==> config.mk <==
export PLATFORM = asap7
export DESIGN_NAME = instr_fetch_unit_flat
export DESIGN_NICKNAME = d
export VERILOG_FILES = /design/src/rtl/instr_fetch_unit_pkg.sv /design/src/rtl/instr_fetch_unit_if.sv /design/src/rtl/instr_fetch_unit_fetch_queue.sv /design/src/rtl/instr_fetch_unit.sv /design/src/flat_wrapper.sv
export SDC_FILE = /design/constraint.sdc
export NUM_CORES = 1
export LEC_CHECK = 0
export ABC_AREA = 1
export BUFFER_PORTS_ARGS = -buffer_cell BUFx2_ASAP7_75t_R
export CAP_MARGIN = 10
export CORE_MARGIN = 2
export CORE_UTILIZATION = 49
export CORNER = BC
export DETAILED_ROUTE_END_ITERATION = 12
export PLACE_DENSITY_LB_ADDON = 0.08
export REMOVE_ABC_BUFFERS = 1
export SLEW_MARGIN = 20
export SYNTH_ARGS = -nofsm -noshare
export SYNTH_HDL_FRONTEND = slang
export SYNTH_SLANG_ARGS = --single-unit
==> constraint.sdc <==
# times in ps, capacitances in fF
create_clock -name clk -period 430 [get_ports clk]
set_clock_uncertainty 10 [all_clocks]
set_input_delay 86 -clock clk [delete_from_list [all_inputs] [get_ports clk]]
set_output_delay 86 -clock clk [all_outputs]
set_load 1 [all_outputs]
==> src/rtl/instr_fetch_unit_pkg.sv <==
// Shared types for the instruction fetch unit: FSM state, default widths and queue entry.
// Optional build macro: FETCH_ALIGN_CHECK_EN (misaligned-PC reporting).
package fetch_pkg;

    localparam int unsigned FETCH_ADDR_W = 32;
    localparam int unsigned FETCH_DATA_W = 32;

    typedef enum logic [1:0] {
        IDLE,
        WAIT_RESP,
        DROP
    } fetch_state_t;

    typedef struct packed {
        logic [FETCH_ADDR_W-1:0] pc;
        logic [FETCH_DATA_W-1:0] instr;
        logic                    misalign;
    } fetch_entry_t;

endpackage

==> src/rtl/instr_fetch_unit_if.sv <==
// PC, instruction-memory and decode-side signals of the fetch unit.
// FETCH_ALIGN_CHECK_EN adds the per-entry instr_misalign flag.
interface instr_fetch_unit_if #(
    parameter int unsigned ADDR_W = 32,
    parameter int unsigned DATA_W = 32
);
    logic [ADDR_W-1:0] pc;
    logic              pc_hold;
    logic              redirect;
    logic              imem_req;
    logic [ADDR_W-1:0] imem_addr;
    logic              imem_gnt;
    logic              imem_rvalid;
    logic [DATA_W-1:0] imem_rdata;
    logic              instr_valid;
    logic [DATA_W-1:0] instr;
    logic [ADDR_W-1:0] instr_pc;
    logic              instr_ready;
`ifdef FETCH_ALIGN_CHECK_EN
    logic              instr_misalign;
`endif

    // master = the fetch unit; slave = PC logic, memory and decode around it
    modport master (
        input  pc, redirect, imem_gnt, imem_rvalid, imem_rdata, instr_ready,
        output pc_hold, imem_req, imem_addr, instr_valid, instr, instr_pc
`ifdef FETCH_ALIGN_CHECK_EN
        , instr_misalign
`endif
    );

    modport slave (
        output pc, redirect, imem_gnt, imem_rvalid, imem_rdata, instr_ready,
        input  pc_hold, imem_req, imem_addr, instr_valid, instr, instr_pc
`ifdef FETCH_ALIGN_CHECK_EN
        , instr_misalign
`endif
    );
endinterface

==> src/rtl/instr_fetch_unit_fetch_queue.sv <==
// Synchronous circular FIFO with push/pop/flush; head is visible combinationally.
// Simultaneous push and pop is accepted even when full.
module fetch_queue #(
    parameter int unsigned WIDTH = 1,
    parameter int unsigned DEPTH = 2
) (
    input  logic                   clk,
    input  logic                   i_rst,
    input  logic                   i_push,
    input  logic [WIDTH-1:0]       i_push_data,
    input  logic                   i_pop,
    input  logic                   i_flush,
    output logic [WIDTH-1:0]       o_head,
    output logic [$clog2(DEPTH):0] o_count,
    output logic                   o_full,
    output logic                   o_empty
);
    localparam int unsigned PTR_W = $clog2(DEPTH);
    localparam int unsigned CNT_W = PTR_W + 1;

    logic [WIDTH-1:0] r_mem [DEPTH];
    logic [PTR_W-1:0] r_wr_ptr;
    logic [PTR_W-1:0] r_rd_ptr;
    logic [CNT_W-1:0] r_count;
    logic             w_wr;
    logic             w_rd;

    assign o_empty = (r_count == '0);
    assign o_full  = (r_count == CNT_W'(DEPTH));
    assign o_count = r_count;
    assign w_rd    = i_pop && !o_empty;
    assign w_wr    = i_push && (!o_full || w_rd);
    assign o_head  = o_empty ? '0 : r_mem[r_rd_ptr];

    always_ff @(posedge clk) begin
        if (i_rst || i_flush) begin
            r_wr_ptr <= '0;
            r_rd_ptr <= '0;
            r_count  <= '0;
        end else begin
            if (w_wr) r_wr_ptr <= r_wr_ptr + 1'b1;
            if (w_rd) r_rd_ptr <= r_rd_ptr + 1'b1;
            case ({w_wr, w_rd})
                2'b10:   r_count <= r_count + 1'b1;
                2'b01:   r_count <= r_count - 1'b1;
                default: r_count <= r_count;
            endcase
        end
    end

    always_ff @(posedge clk) begin
        if (w_wr && !i_flush) r_mem[r_wr_ptr] <= i_push_data;
    end
endmodule

==> src/rtl/instr_fetch_unit.sv <==
// Fetches the word at the current PC (one request in flight) and queues {pc, instr} for decode.
// FETCH_ALIGN_CHECK_EN: misaligned PCs are queued with instr=0 and a misalign flag, no memory access.
module instr_fetch_unit
    import fetch_pkg::*;
#(
    parameter int unsigned ADDR_W = FETCH_ADDR_W,
    parameter int unsigned DATA_W = FETCH_DATA_W,
    parameter int unsigned DEPTH  = 2
) (
    input  logic               clk,
    input  logic               startin,
    instr_fetch_unit_if.master fetch
);
    localparam int unsigned CNT_W = $clog2(DEPTH) + 1;

    typedef struct packed {
        logic [ADDR_W-1:0] pc;
        logic [DATA_W-1:0] instr;
`ifdef FETCH_ALIGN_CHECK_EN
        logic              misalign;
`endif
    } entry_t;

    fetch_state_t      r_state;
    fetch_state_t      w_next_state;
    logic [ADDR_W-1:0] r_req_pc;
    logic [CNT_W-1:0]  w_count;
    logic              w_full;
    logic              w_empty;
    logic              w_outstanding;
    logic              w_space;
    logic              w_issue_ok;
    logic              w_req;
    logic              w_accept;
    logic              w_mis_push;
    logic              w_push;
    logic              w_pop;
    entry_t            w_push_entry;
    entry_t            w_head;

    // The space check counts the in-flight slot so a response always has room.
    assign w_outstanding = (r_state != IDLE);
    assign w_space       = (w_count + CNT_W'(w_outstanding)) < CNT_W'(DEPTH);
    assign w_issue_ok    = (r_state == IDLE) && w_space && !fetch.redirect && !startin;

`ifdef FETCH_ALIGN_CHECK_EN
    assign w_mis_push = w_issue_ok && (fetch.pc[1:0] != 2'b00);
    assign w_req      = w_issue_ok && !w_mis_push;
`else
    assign w_mis_push = 1'b0;
    assign w_req      = w_issue_ok;
`endif
    assign w_accept = w_req && fetch.imem_gnt;

    always_ff @(posedge clk) begin
        if (startin) r_state <= IDLE;
        else         r_state <= w_next_state;
    end

    always_ff @(posedge clk) begin
        if (startin)       r_req_pc <= '0;
        else if (w_accept) r_req_pc <= fetch.pc;
    end

    always_comb begin
        w_next_state = r_state;
        case (r_state)
            IDLE:      if (w_accept) w_next_state = WAIT_RESP;
            WAIT_RESP: begin
                if (fetch.imem_rvalid)   w_next_state = IDLE;
                else if (fetch.redirect) w_next_state = DROP;
            end
            DROP:      if (fetch.imem_rvalid) w_next_state = IDLE;
            default:   w_next_state = IDLE;
        endcase
    end

    always_comb begin
        fetch.imem_req  = w_req;
        fetch.imem_addr = fetch.pc;
        fetch.pc_hold   = !(w_accept || w_mis_push);
        w_push          = ((r_state == WAIT_RESP) && fetch.imem_rvalid && !fetch.redirect)
                          || w_mis_push;
        w_pop           = !w_empty && fetch.instr_ready && !fetch.redirect;
        w_push_entry.pc    = r_req_pc;
        w_push_entry.instr = fetch.imem_rdata;
`ifdef FETCH_ALIGN_CHECK_EN
        w_push_entry.misalign = 1'b0;
        if (w_mis_push) begin
            w_push_entry.pc       = fetch.pc;
            w_push_entry.instr    = '0;
            w_push_entry.misalign = 1'b1;
        end
`endif
    end

    fetch_queue #(
        .WIDTH($bits(entry_t)),
        .DEPTH(DEPTH)
    ) u_queue (
        .clk        (clk),
        .i_rst      (startin),
        .i_push     (w_push),
        .i_push_data(w_push_entry),
        .i_pop      (w_pop),
        .i_flush    (fetch.redirect),
        .o_head     (w_head),
        .o_count    (w_count),
        .o_full     (w_full),
        .o_empty    (w_empty)
    );

    assign fetch.instr_valid = !w_empty;
    assign fetch.instr       = w_head.instr;
    assign fetch.instr_pc    = w_head.pc;
`ifdef FETCH_ALIGN_CHECK_EN
    assign fetch.instr_misalign = w_head.misalign;
`endif

    a_no_push_overflow: assert property (@(posedge clk) disable iff (startin)
        !(w_push && w_full && !w_pop));
endmodule

==> src/flat_wrapper.sv <==
// flat-port wrapper written by rule: the top's interface ports become plain ports
module instr_fetch_unit_flat import fetch_pkg::*;
#(
    parameter int unsigned ADDR_W = FETCH_ADDR_W,
    parameter int unsigned DATA_W = FETCH_DATA_W,
    parameter int unsigned DEPTH  = 2
)
  (clk, startin, fetch_pc, fetch_redirect, fetch_imem_gnt, fetch_imem_rvalid, fetch_imem_rdata, fetch_instr_ready, fetch_pc_hold, fetch_imem_req, fetch_imem_addr, fetch_instr_valid, fetch_instr, fetch_instr_pc);
  instr_fetch_unit_if #(.ADDR_W(ADDR_W), .DATA_W(DATA_W)) fetch_i ();
  input  logic clk;
  input  logic startin;
  input wire logic [$bits(fetch_i.pc)-1:0] fetch_pc;
  input wire logic [$bits(fetch_i.redirect)-1:0] fetch_redirect;
  input wire logic [$bits(fetch_i.imem_gnt)-1:0] fetch_imem_gnt;
  input wire logic [$bits(fetch_i.imem_rvalid)-1:0] fetch_imem_rvalid;
  input wire logic [$bits(fetch_i.imem_rdata)-1:0] fetch_imem_rdata;
  input wire logic [$bits(fetch_i.instr_ready)-1:0] fetch_instr_ready;
  output wire logic [$bits(fetch_i.pc_hold)-1:0] fetch_pc_hold;
  output wire logic [$bits(fetch_i.imem_req)-1:0] fetch_imem_req;
  output wire logic [$bits(fetch_i.imem_addr)-1:0] fetch_imem_addr;
  output wire logic [$bits(fetch_i.instr_valid)-1:0] fetch_instr_valid;
  output wire logic [$bits(fetch_i.instr)-1:0] fetch_instr;
  output wire logic [$bits(fetch_i.instr_pc)-1:0] fetch_instr_pc;
  assign fetch_i.pc = fetch_pc;
  assign fetch_i.redirect = fetch_redirect;
  assign fetch_i.imem_gnt = fetch_imem_gnt;
  assign fetch_i.imem_rvalid = fetch_imem_rvalid;
  assign fetch_i.imem_rdata = fetch_imem_rdata;
  assign fetch_i.instr_ready = fetch_instr_ready;
  assign fetch_pc_hold = fetch_i.pc_hold;
  assign fetch_imem_req = fetch_i.imem_req;
  assign fetch_imem_addr = fetch_i.imem_addr;
  assign fetch_instr_valid = fetch_i.instr_valid;
  assign fetch_instr = fetch_i.instr;
  assign fetch_instr_pc = fetch_i.instr_pc;
  instr_fetch_unit #(.ADDR_W(ADDR_W), .DATA_W(DATA_W), .DEPTH(DEPTH)) u_core (.clk(clk), .startin(startin), .fetch(fetch_i));
endmodule
; Yosys cells after proc, flatten, opt, wreduce, memory -nomap -nowiden
; Memories as Yosys holds them, arrays and structs flattened. A register that Yosys moved wholly into a read port is not among the register bits.
; Cells that the tools add are included.
[word_totals]
register_bits = 38
latchBits = 0
ram_bits = 128
mem_bits_ro = 0
input_bits = 70
output_inout_bits = 99
wordCells = 54
mem_count = 1
[op_classes]
n_addsub = 5
n_mul = 0
div_mod_pow = 0
n_lt_le_gt_ge = 1
n_eq_ne = 8
n_shift = 0
mux = 11
n_bitwise = 0
reduce_logical = 23
[mem_list]
columns = memory, words, word_bits, read_ports, rd_clocked_by_memory_dff, write_ports, line_no
row1 = u_core.u_queue.r_mem, 2, 64, 1, 1, 1, instr_fetch_unit_fetch_queue.sv:21  ; logic [WIDTH-1:0] r_mem [DEPTH];
[op_table]
columns = cell, count
row1 = two-way mux 64 bit, 1
row2 = logical AND 1 bit, 11
row3 = two-way mux 2 bit, 4
row4 = equality test 2 bit (second input constant), 3
row5 = one-hot mux 2 bit (3 select lines), 1
row6 = logical NOT 1 bit, 5
row7 = equality test 2 x 1 -> 1 bit (second input constant), 2
row8 = logical NOT 2 bit, 2
row9 = two-way mux 1 bit, 4
row10 = one-hot mux 2 bit (2 select lines), 1
row11 = nonzero test 2 bit, 2
row12 = != test 3 bit (second input constant), 1
row13 = AND reduction 3 bit, 1
row14 = adder 1 bit (second input constant), 2
row15 = adder 2 x 1 -> 2 bit, 1
row16 = adder 2 x 1 -> 2 bit (second input constant), 1
row17 = logical OR 1 bit, 2
row18 = less-than comparator 2 bit (second input constant), 1
row19 = != test 2 x 1 -> 1 bit (second input constant), 1
row20 = != test 2 bit (second input constant), 1
row21 = subtractor 2 x 1 -> 2 bit (second input constant), 1

; Logic depth before layout (Yosys ltp)
; Gate-level depths: netlist (run 1).
[depth]
ltp_word = 10
ltp_mapped = 9
mapped_depth_nobuf = 8

; Cells and area by module
; Synthesis (run 1) repeated with hierarchy kept, for this count alone.
[hier_totals]
cells_unflattened = 1023
area_unflattened_um2 = 124.192
[modules_own_cells]
columns = mod, instances, cells_each, area_per_inst_um2, seq_area_each_um2
row1 = fetch_queue, 1, 802, 97.015, 38.783
row2 = instr_fetch_unit, 1, 221, 27.177, 9.914

; Worst setup path before layout (run 1)
; OpenSTA, ideal clock, no wires.
[synth_path]
path_kind = input-to-output
from = input port fetch_redirect
to = output port fetch_pc_hold
arrival_time_ps = 178.6
required_time_ps = 334.0
setup_slack_ps = 155.4
path_stages = 5
path_buffers = 2
cell_sequence = NOR2x1 AND4x2 NAND2x1 BUFx6f BUFx4f
[synth_via]
elab_chain_len = 5
[synth_lines]
columns = item, line_no
row1 = start: declaration, flat_wrapper.sv:13  ; input wire logic [$bits(fetch_i.redirect)-1:0] fetch_redirect;
row2 = logical NOT 1 bit, instr_fetch_unit.sv:44  ; assign w_issue_ok = (r_state == IDLE) && w_space && !fetch.redirect && !startin;
row3 = logical AND 1 bit (2 in a row), instr_fetch_unit.sv:44
row4 = via fetch_imem_req, flat_wrapper.sv:19  ; output wire logic [$bits(fetch_i.imem_req)-1:0] fetch_imem_req;
row5 = logical AND 1 bit, instr_fetch_unit.sv:53  ; assign w_accept = w_req && fetch.imem_gnt;
row6 = logical NOT 1 bit, instr_fetch_unit.sv:81  ; fetch.pc_hold = !(w_accept || w_mis_push);
row7 = end: declaration, flat_wrapper.sv:18  ; output wire logic [$bits(fetch_i.pc_hold)-1:0] fetch_pc_hold;
; The timed path passes the listed nets, and every way through them passes these cells.

==> results of run 1 <==
-- kinds of logic after synthesis --
| logic type | count (synthesis) | synth area share [%] |
|---|---|---|
| compound gates | 266 | 25.46 |
| buf+inv | 202 | 13.20 |
| xor+xnor | 2 | 0.2859 |
| flops | 167 | 43.40 |
| simple gates | 218 | 17.65 |
-- power breakdown --
group | switching (mW) | internal (mW) | leakage (nW)
registers | 0.0595 | 0.703 | 24.0
clock network | 0.243 | 0.415 | 6.48
logic | 0.0829 | 0.140 | 49.7
total | 0.385 | 1.26 | 80.2
-- final cells by class --
type	count	area (sq um)
fillers	1258	97.57
multi-input cells	486	48.74
flip-flops and latches	167	48.73
repair buffers	181	13.62
clock buffers	26	6.094
inverters	111	4.899
well taps	110	3.208
clock inverters	6	0.8748
-- stage by stage --
stage / instances / utilization, % / instance area (sq um) / power, mW
global placement: 1055 / 53.27 / 119.2 / 1.004
finish: 1087 / 56.39 / 126.2 / 1.643
global route: 1087 / 56.39 / 126.2 / 1.685
floorplan: 764 / - / 102.3 / 0.9669
CTS: 1087 / 56.39 / 126.2 / 1.654
detailed placement: 1055 / 53.27 / 119.2 / 1.006
-- sequential cells by signal, indices dropped and copies added (netlist names), named ones only --
signal and count:
u_core.u_queue.r_mem 128, u_core.r_req_pc 32, u_core.r_state 2, u_core.u_queue.o_count 2, u_core.u_queue.r_rd_ptr 1, u_core.u_queue.r_wr_ptr 1
-- synthesized netlist by cell type --
cell      number
AND2x2         1
AND3x1         3
AND4x1         1
AND4x2         1
AO21x1        35
AO21x2        94
AOI21x1       33
BUFx12f       10
BUFx2         58
BUFx3          3
BUFx4f         4
BUFx6f        16
DFFHQNx1     167
INVx1        109
INVx2          1
INVx3          1
NAND2x1       66
NAND2x2        1
NAND3x1        5
NOR2x1       135
NOR2x2         3
NOR3x1         1
OA211x2       64
OA21x2         5
OAI21x1       35
OR3x2          1
XOR2x2         2
-- worst min-delay path by stage --
stage	end	start	cells after the start	slack (ps)
after floorplan	u_core.r_req_pc[0]	u_core.r_req_pc[0]	1	25
after global placement	u_core.r_req_pc[13]	u_core.r_req_pc[13]	1	26
after detailed placement	u_core.r_req_pc[13]	u_core.r_req_pc[13]	1	26
after CTS	u_core.u_queue.r_mem[1][7]	fetch_imem_rdata[7]	2	25
after global routing	u_core.u_queue.r_mem[1][1]	fetch_imem_rdata[1]	2	23
final	u_core.r_req_pc[10]	u_core.r_req_pc[10]	1	26
-- per-layer routing --
metal / vias up / GRT usage (%) / part of all wire (%)
M5: 0 / 2.335 / 4.8
M6: 0 / 0 / 0
M7: - / 0 / 0
M2: 3524 / 14.73 / 43
M1: 2936 / - / -
M4: 103 / 3.143 / 8.7
M3: 276 / 11.82 / 44
==> results.sh, run 1 <==
export IMPL_post_cts_resized=0
export IMPL_syn_inst=855
export IMPL_synth_top_area_share_pct=43.40
export IMPL_cpPeakStageDelay_ps=81
export IMPL_gp_congestion=0.5200
export IMPL_cts_setup_buffers=0
export IMPL_finalMaxSlewViolations=0
export IMPL_diodes=0
export IMPL_slew_headroom_pct=53.12
export IMPL_drive_gt1_share_pct=39.82
export IMPL_firstDrtPassIters=4
export IMPL_area_growth_pct=12.45
export IMPL_rsz0062_at_grt="no"
export IMPL_reg2reg_to="u_core.u_queue.r_mem[0][2]"
export IMPL_cts_root_buf="BUFx4"
export IMPL_synth_area_leaders="DFFHQNx1 (43%), NOR2x1 (11%), AO21x2 (8.6%)"
export IMPL_avgRoutedWirePerCell_microns=1.814
export IMPL_cpMaxStageDelayCell="DFFHQNx3"
export IMPL_hp_class="register to register"
export IMPL_grt_pass1_vias=6385
export IMPL_final_setup_tns_ps=0
export IMPL_critPathKind="register to output pin"
export IMPL_outcome="completed"
export IMPL_cts_made_buffers=17
export IMPL_cts_max_level=4
export IMPL_peakVddDrop_mv=4.327
export IMPL_holdBufCountCts=0
export IMPL_synth_avg_cell_area_sq_um=0.1312
export IMPL_tightest_slew_ps=150.0
export IMPL_cts_buffer_depth=2
export IMPL_final_nets=1034
export IMPL_startpoint_type="register"
export IMPL_cp_end_kind="output pin"
export IMPL_r2r_start="u_core.u_queue.o_count[0]"
export IMPL_dr_wl_m4_microns=171
export IMPL_yosysSeqAreaShare_pct=43.40
export IMPL_grt_use_total_pct=6.502
export IMPL_maxCapViolations=0
export IMPL_finalHoldViolCount=0
export IMPL_worstPathCellList="BUFx6f, OA211x2, BUFx2"
export IMPL_grt_pass1_wl_mm=3.116
export IMPL_ys_types=27
export IMPL_die_width_microns=19.13
export IMPL_routed_wirelength_mm=1.972
export IMPL_crit_buf_inv=2
export IMPL_r2r_slack_ps=176
export IMPL_yosysWarnings=1
export IMPL_min_period_ps=356.3
export IMPL_port_buffers=168
export IMPL_ys_ff_latch=167
export IMPL_crit_family="flip-flops"
export IMPL_dp_slack_ps=126.7
export IMPL_start_util_pct=50.15
export IMPL_setup_ws_ps=73.74
export IMPL_die_area_sq_um=366.0
export IMPL_cts_tree="built"
export IMPL_final_antenna_net_count=0
export IMPL_setup_viol=0
export IMPL_row_count=55
export IMPL_final_cell_mix="BUFx2 (169), DFFHQNx1 (166), NOR2x1 (135), INVx1 (109), AO21x2 (94)"
export IMPL_cp_required_ps=334
export IMPL_ios=169
export IMPL_clkSinkCount=167
export IMPL_clk_latency_ps=63
export IMPL_powerDensity_nw_per_um2=13030
export IMPL_fin_hold_ws_ps=26.06
export IMPL_syn_cell_area_sq_um=112.2
export IMPL_via_count=6839
export IMPL_wl_m2_microns=843
export IMPL_post_route_period_util_pct=82.85
export IMPL_dr_wl_m3_microns=861
export IMPL_path_clk_slew_ps=13
export IMPL_endpoint="fetch_instr[24]"
export IMPL_synth_area_leader_cell="DFFHQNx1"
export IMPL_power_leakage_nw=80.19
export IMPL_grt_ovfl_total=0
export IMPL_drt_iter0_drc=161
export IMPL_die_h_microns=19.13
export IMPL_hpwlAfterDp_mm=1.386
export IMPL_drc=0
export IMPL_crit_arrival_ps=260
export IMPL_grt_max_degree=74
export IMPL_reg2reg_depth=7
export IMPL_fmaxAchievable_mhz=2807
export IMPL_viasPerCell=6.292
export IMPL_coreArea_sq_um=223.7
export IMPL_path_max_fanout=50
export IMPL_mostFrequentLayoutCell="BUFx2"
export IMPL_worst_path_stages=3
No activity file was read; power rests on OpenSTA's default activity.
==> run 2: changes to the inputs <==
==> constraint.sdc (replaced) <==
# times in ps, capacitances in fF
create_clock -name clk -period 290 [get_ports clk]
set_clock_uncertainty 10 [all_clocks]
set_input_delay 58 -clock clk [delete_from_list [all_inputs] [get_ports clk]]
set_output_delay 58 -clock clk [all_outputs]
set_load 1 [all_outputs]
==> run 2 against run 1 <==
Sequential power up 48%. Flip-flop and latch count unchanged. Count of clock-buffer cells in the layout down 3. Die area unchanged. Total power up 41%. First-iteration DRC count down 31%. Sequential share of layout area down 1.9 points. Clock power up 25%. Global-route usage up 0.34 points. Worst setup slack worse by 66 ps. Critical path type unchanged. Critical endpoint is now fetch_instr_pc[4].
==> results.sh, run 2 (synthesis results as in run 1) <==
export IMPL_firstDrtPassIters=3
export IMPL_cts_max_level=4
export IMPL_setup_viol=0
export IMPL_grt_use_total_pct=6.843
export IMPL_dp_slack_ps=41.96
export IMPL_cts_tree="built"
export IMPL_drt_iter0_drc=111
export IMPL_critPathKind="register to output pin"
export IMPL_final_cell_count_no_fill=1162
export IMPL_final_cell_mix="BUFx2 (230), DFFHQNx1 (164), NOR2x1 (135), INVx1 (109), AO21x2 (94)"
export IMPL_die_h_microns=19.13
export IMPL_largest_register="u_core.u_queue.r_mem"
export IMPL_post_route_period_util_pct=97.26
export IMPL_cts_made_buffers=17
export IMPL_fmaxAchievable_mhz=3546
export IMPL_fillers=1281
export IMPL_peakVddDrop_mv=4.961
export IMPL_cp_end_kind="output pin"
export IMPL_powerDensity_nw_per_um2=17410
export IMPL_largest_registers="u_core.u_queue.r_mem: 128 flops, u_core.r_req_pc: 32 flops"
export IMPL_tightest_slew_ps=122.6
export IMPL_fin_hold_ws_ps=3.120
export IMPL_place_inst=1064
export IMPL_coreArea_sq_um=223.7
export IMPL_cts_root_buf="BUFx4"
export IMPL_min_to="u_core.r_req_pc[24]"
export IMPL_die_area_sq_um=366.0
export IMPL_largest_register_ff_count=128
export IMPL_slew_headroom_pct=61.70
export IMPL_die_width_microns=19.13
export IMPL_start_util_pct=50.15
export IMPL_mostFrequentLayoutCell="BUFx2"
export IMPL_port_buffers=168
export IMPL_reg2reg_to="u_core.u_queue.r_mem[0][4]"
export IMPL_maxCapViolations=0
export IMPL_setup_ws_ps=7.956
export IMPL_wl_m2_microns=887
export IMPL_diodes=0
export IMPL_r2r_slack_ps=60
export IMPL_fin_util_pct=59.41
export IMPL_row_count=55
export IMPL_dr_wl_m4_microns=183
export IMPL_power_leakage_nw=87.93
export IMPL_r2r_start="u_core.u_queue.o_count[0]"
export IMPL_finalHoldViolCount=0
export IMPL_cts_buffer_depth=2
export IMPL_hpwlAfterDp_mm=1.451
export IMPL_grt_max_degree=75
export IMPL_grt_pass1_wl_mm=3.312
export IMPL_crit_arrival_ps=214
export IMPL_drive_gt1_share_pct=44.87
export IMPL_total_power_mw=2.314
export IMPL_hold_start="fetch_pc[24]"
export IMPL_dr_wl_m3_microns=951
export IMPL_path_clk_slew_ps=12
export IMPL_via_count=7286
export IMPL_drc=0
export IMPL_viasPerCell=6.270
export IMPL_area_growth_pct=18.48
export IMPL_grt_ovfl_total=0
export IMPL_clk_latency_ps=63
export IMPL_register_area_sq_um=48.76
export IMPL_path_max_fanout=37
export IMPL_multi_input_area_sq_um=49.09
export IMPL_clkSinkCount=167
export IMPL_reg2reg_depth=8
export IMPL_hold_depth=3
export IMPL_routed_wirelength_mm=2.114
export IMPL_rsz0062_at_grt="no"
export IMPL_startpoint_type="register"
export IMPL_outcome="completed"
export IMPL_gp_congestion=0.5211
export IMPL_final_antenna_net_count=0
export IMPL_min_period_ps=282.0
export IMPL_final_nets=1109
export IMPL_avgRoutedWirePerCell_microns=1.819
export IMPL_finalMaxSlewViolations=0
export IMPL_hp_class="primary input to register"
export IMPL_cp_required_ps=222
export IMPL_ios=169
export IMPL_grt_pass1_vias=6735
## run 2: worst max path at each step
stage                                             end  slack [ps]
after floorplan                        fetch_instr[0]        -152
after CTS                             fetch_instr[28]           3
after global routing                fetch_instr_pc[4]         0.5
after detailed placement  u_core.u_queue.r_mem[1][55]          42
final                               fetch_instr_pc[4]           8
after global placement    u_core.u_queue.r_mem[1][34]          44
## run 2: stage by stage
step | setup TNS, ps | cell area, sq um
3_5_place_dp | 0 | 120.9
2_1_floorplan | -14805 | 102.3
4_1_cts | 0 | 130.6
3_3_place_gp | 0 | 120.9
6_report | 0 | 132.9
5_1_grt | 0 | 132.9
## run 2: cell type report
class / instances / area share, %
multi-input combinational: 486 / 36.93
sequential: 167 / 36.68
timing repair buffer: 256 / 15.83
inverter: 111 / 3.685
clock buffer: 23 / 3.444
tap: 110 / 2.413
clock inverter: 9 / 1.020
## run 2: timing repair
action                                 4_1_cts  5_1_grt
gates cloned                                 0        3
pin swaps                                    0       12
setup buffers                                0        2
hold buffers                                52        9
endpoints found under the hold margin       63       16
resized for setup                            1       14
setup endpoints to repair                   23       64
## run 2: where the power goes
part           switching (mW)  leakage [nW]  internal [mW]
Clock                   0.362          5.09          0.462
Combinational           0.129          58.8          0.226
Sequential             0.0919          24.1           1.04
## run 2: worst max-delay path: stages, from the launching register on
cell      delay [ps]
DFFHQNx3          63
BUFx16f           27
NAND2x1            8
OA211x2           29
BUFx2             16
## run 2: routing by layer
layer | global-route usage, % | share of wire (%)
M2 | 15.29 | 42
M3 | 12.84 | 45
M4 | 3.218 | 8.7
M5 | 2.270 | 4.4
M6 | 0 | 0
M7 | 0 | 0
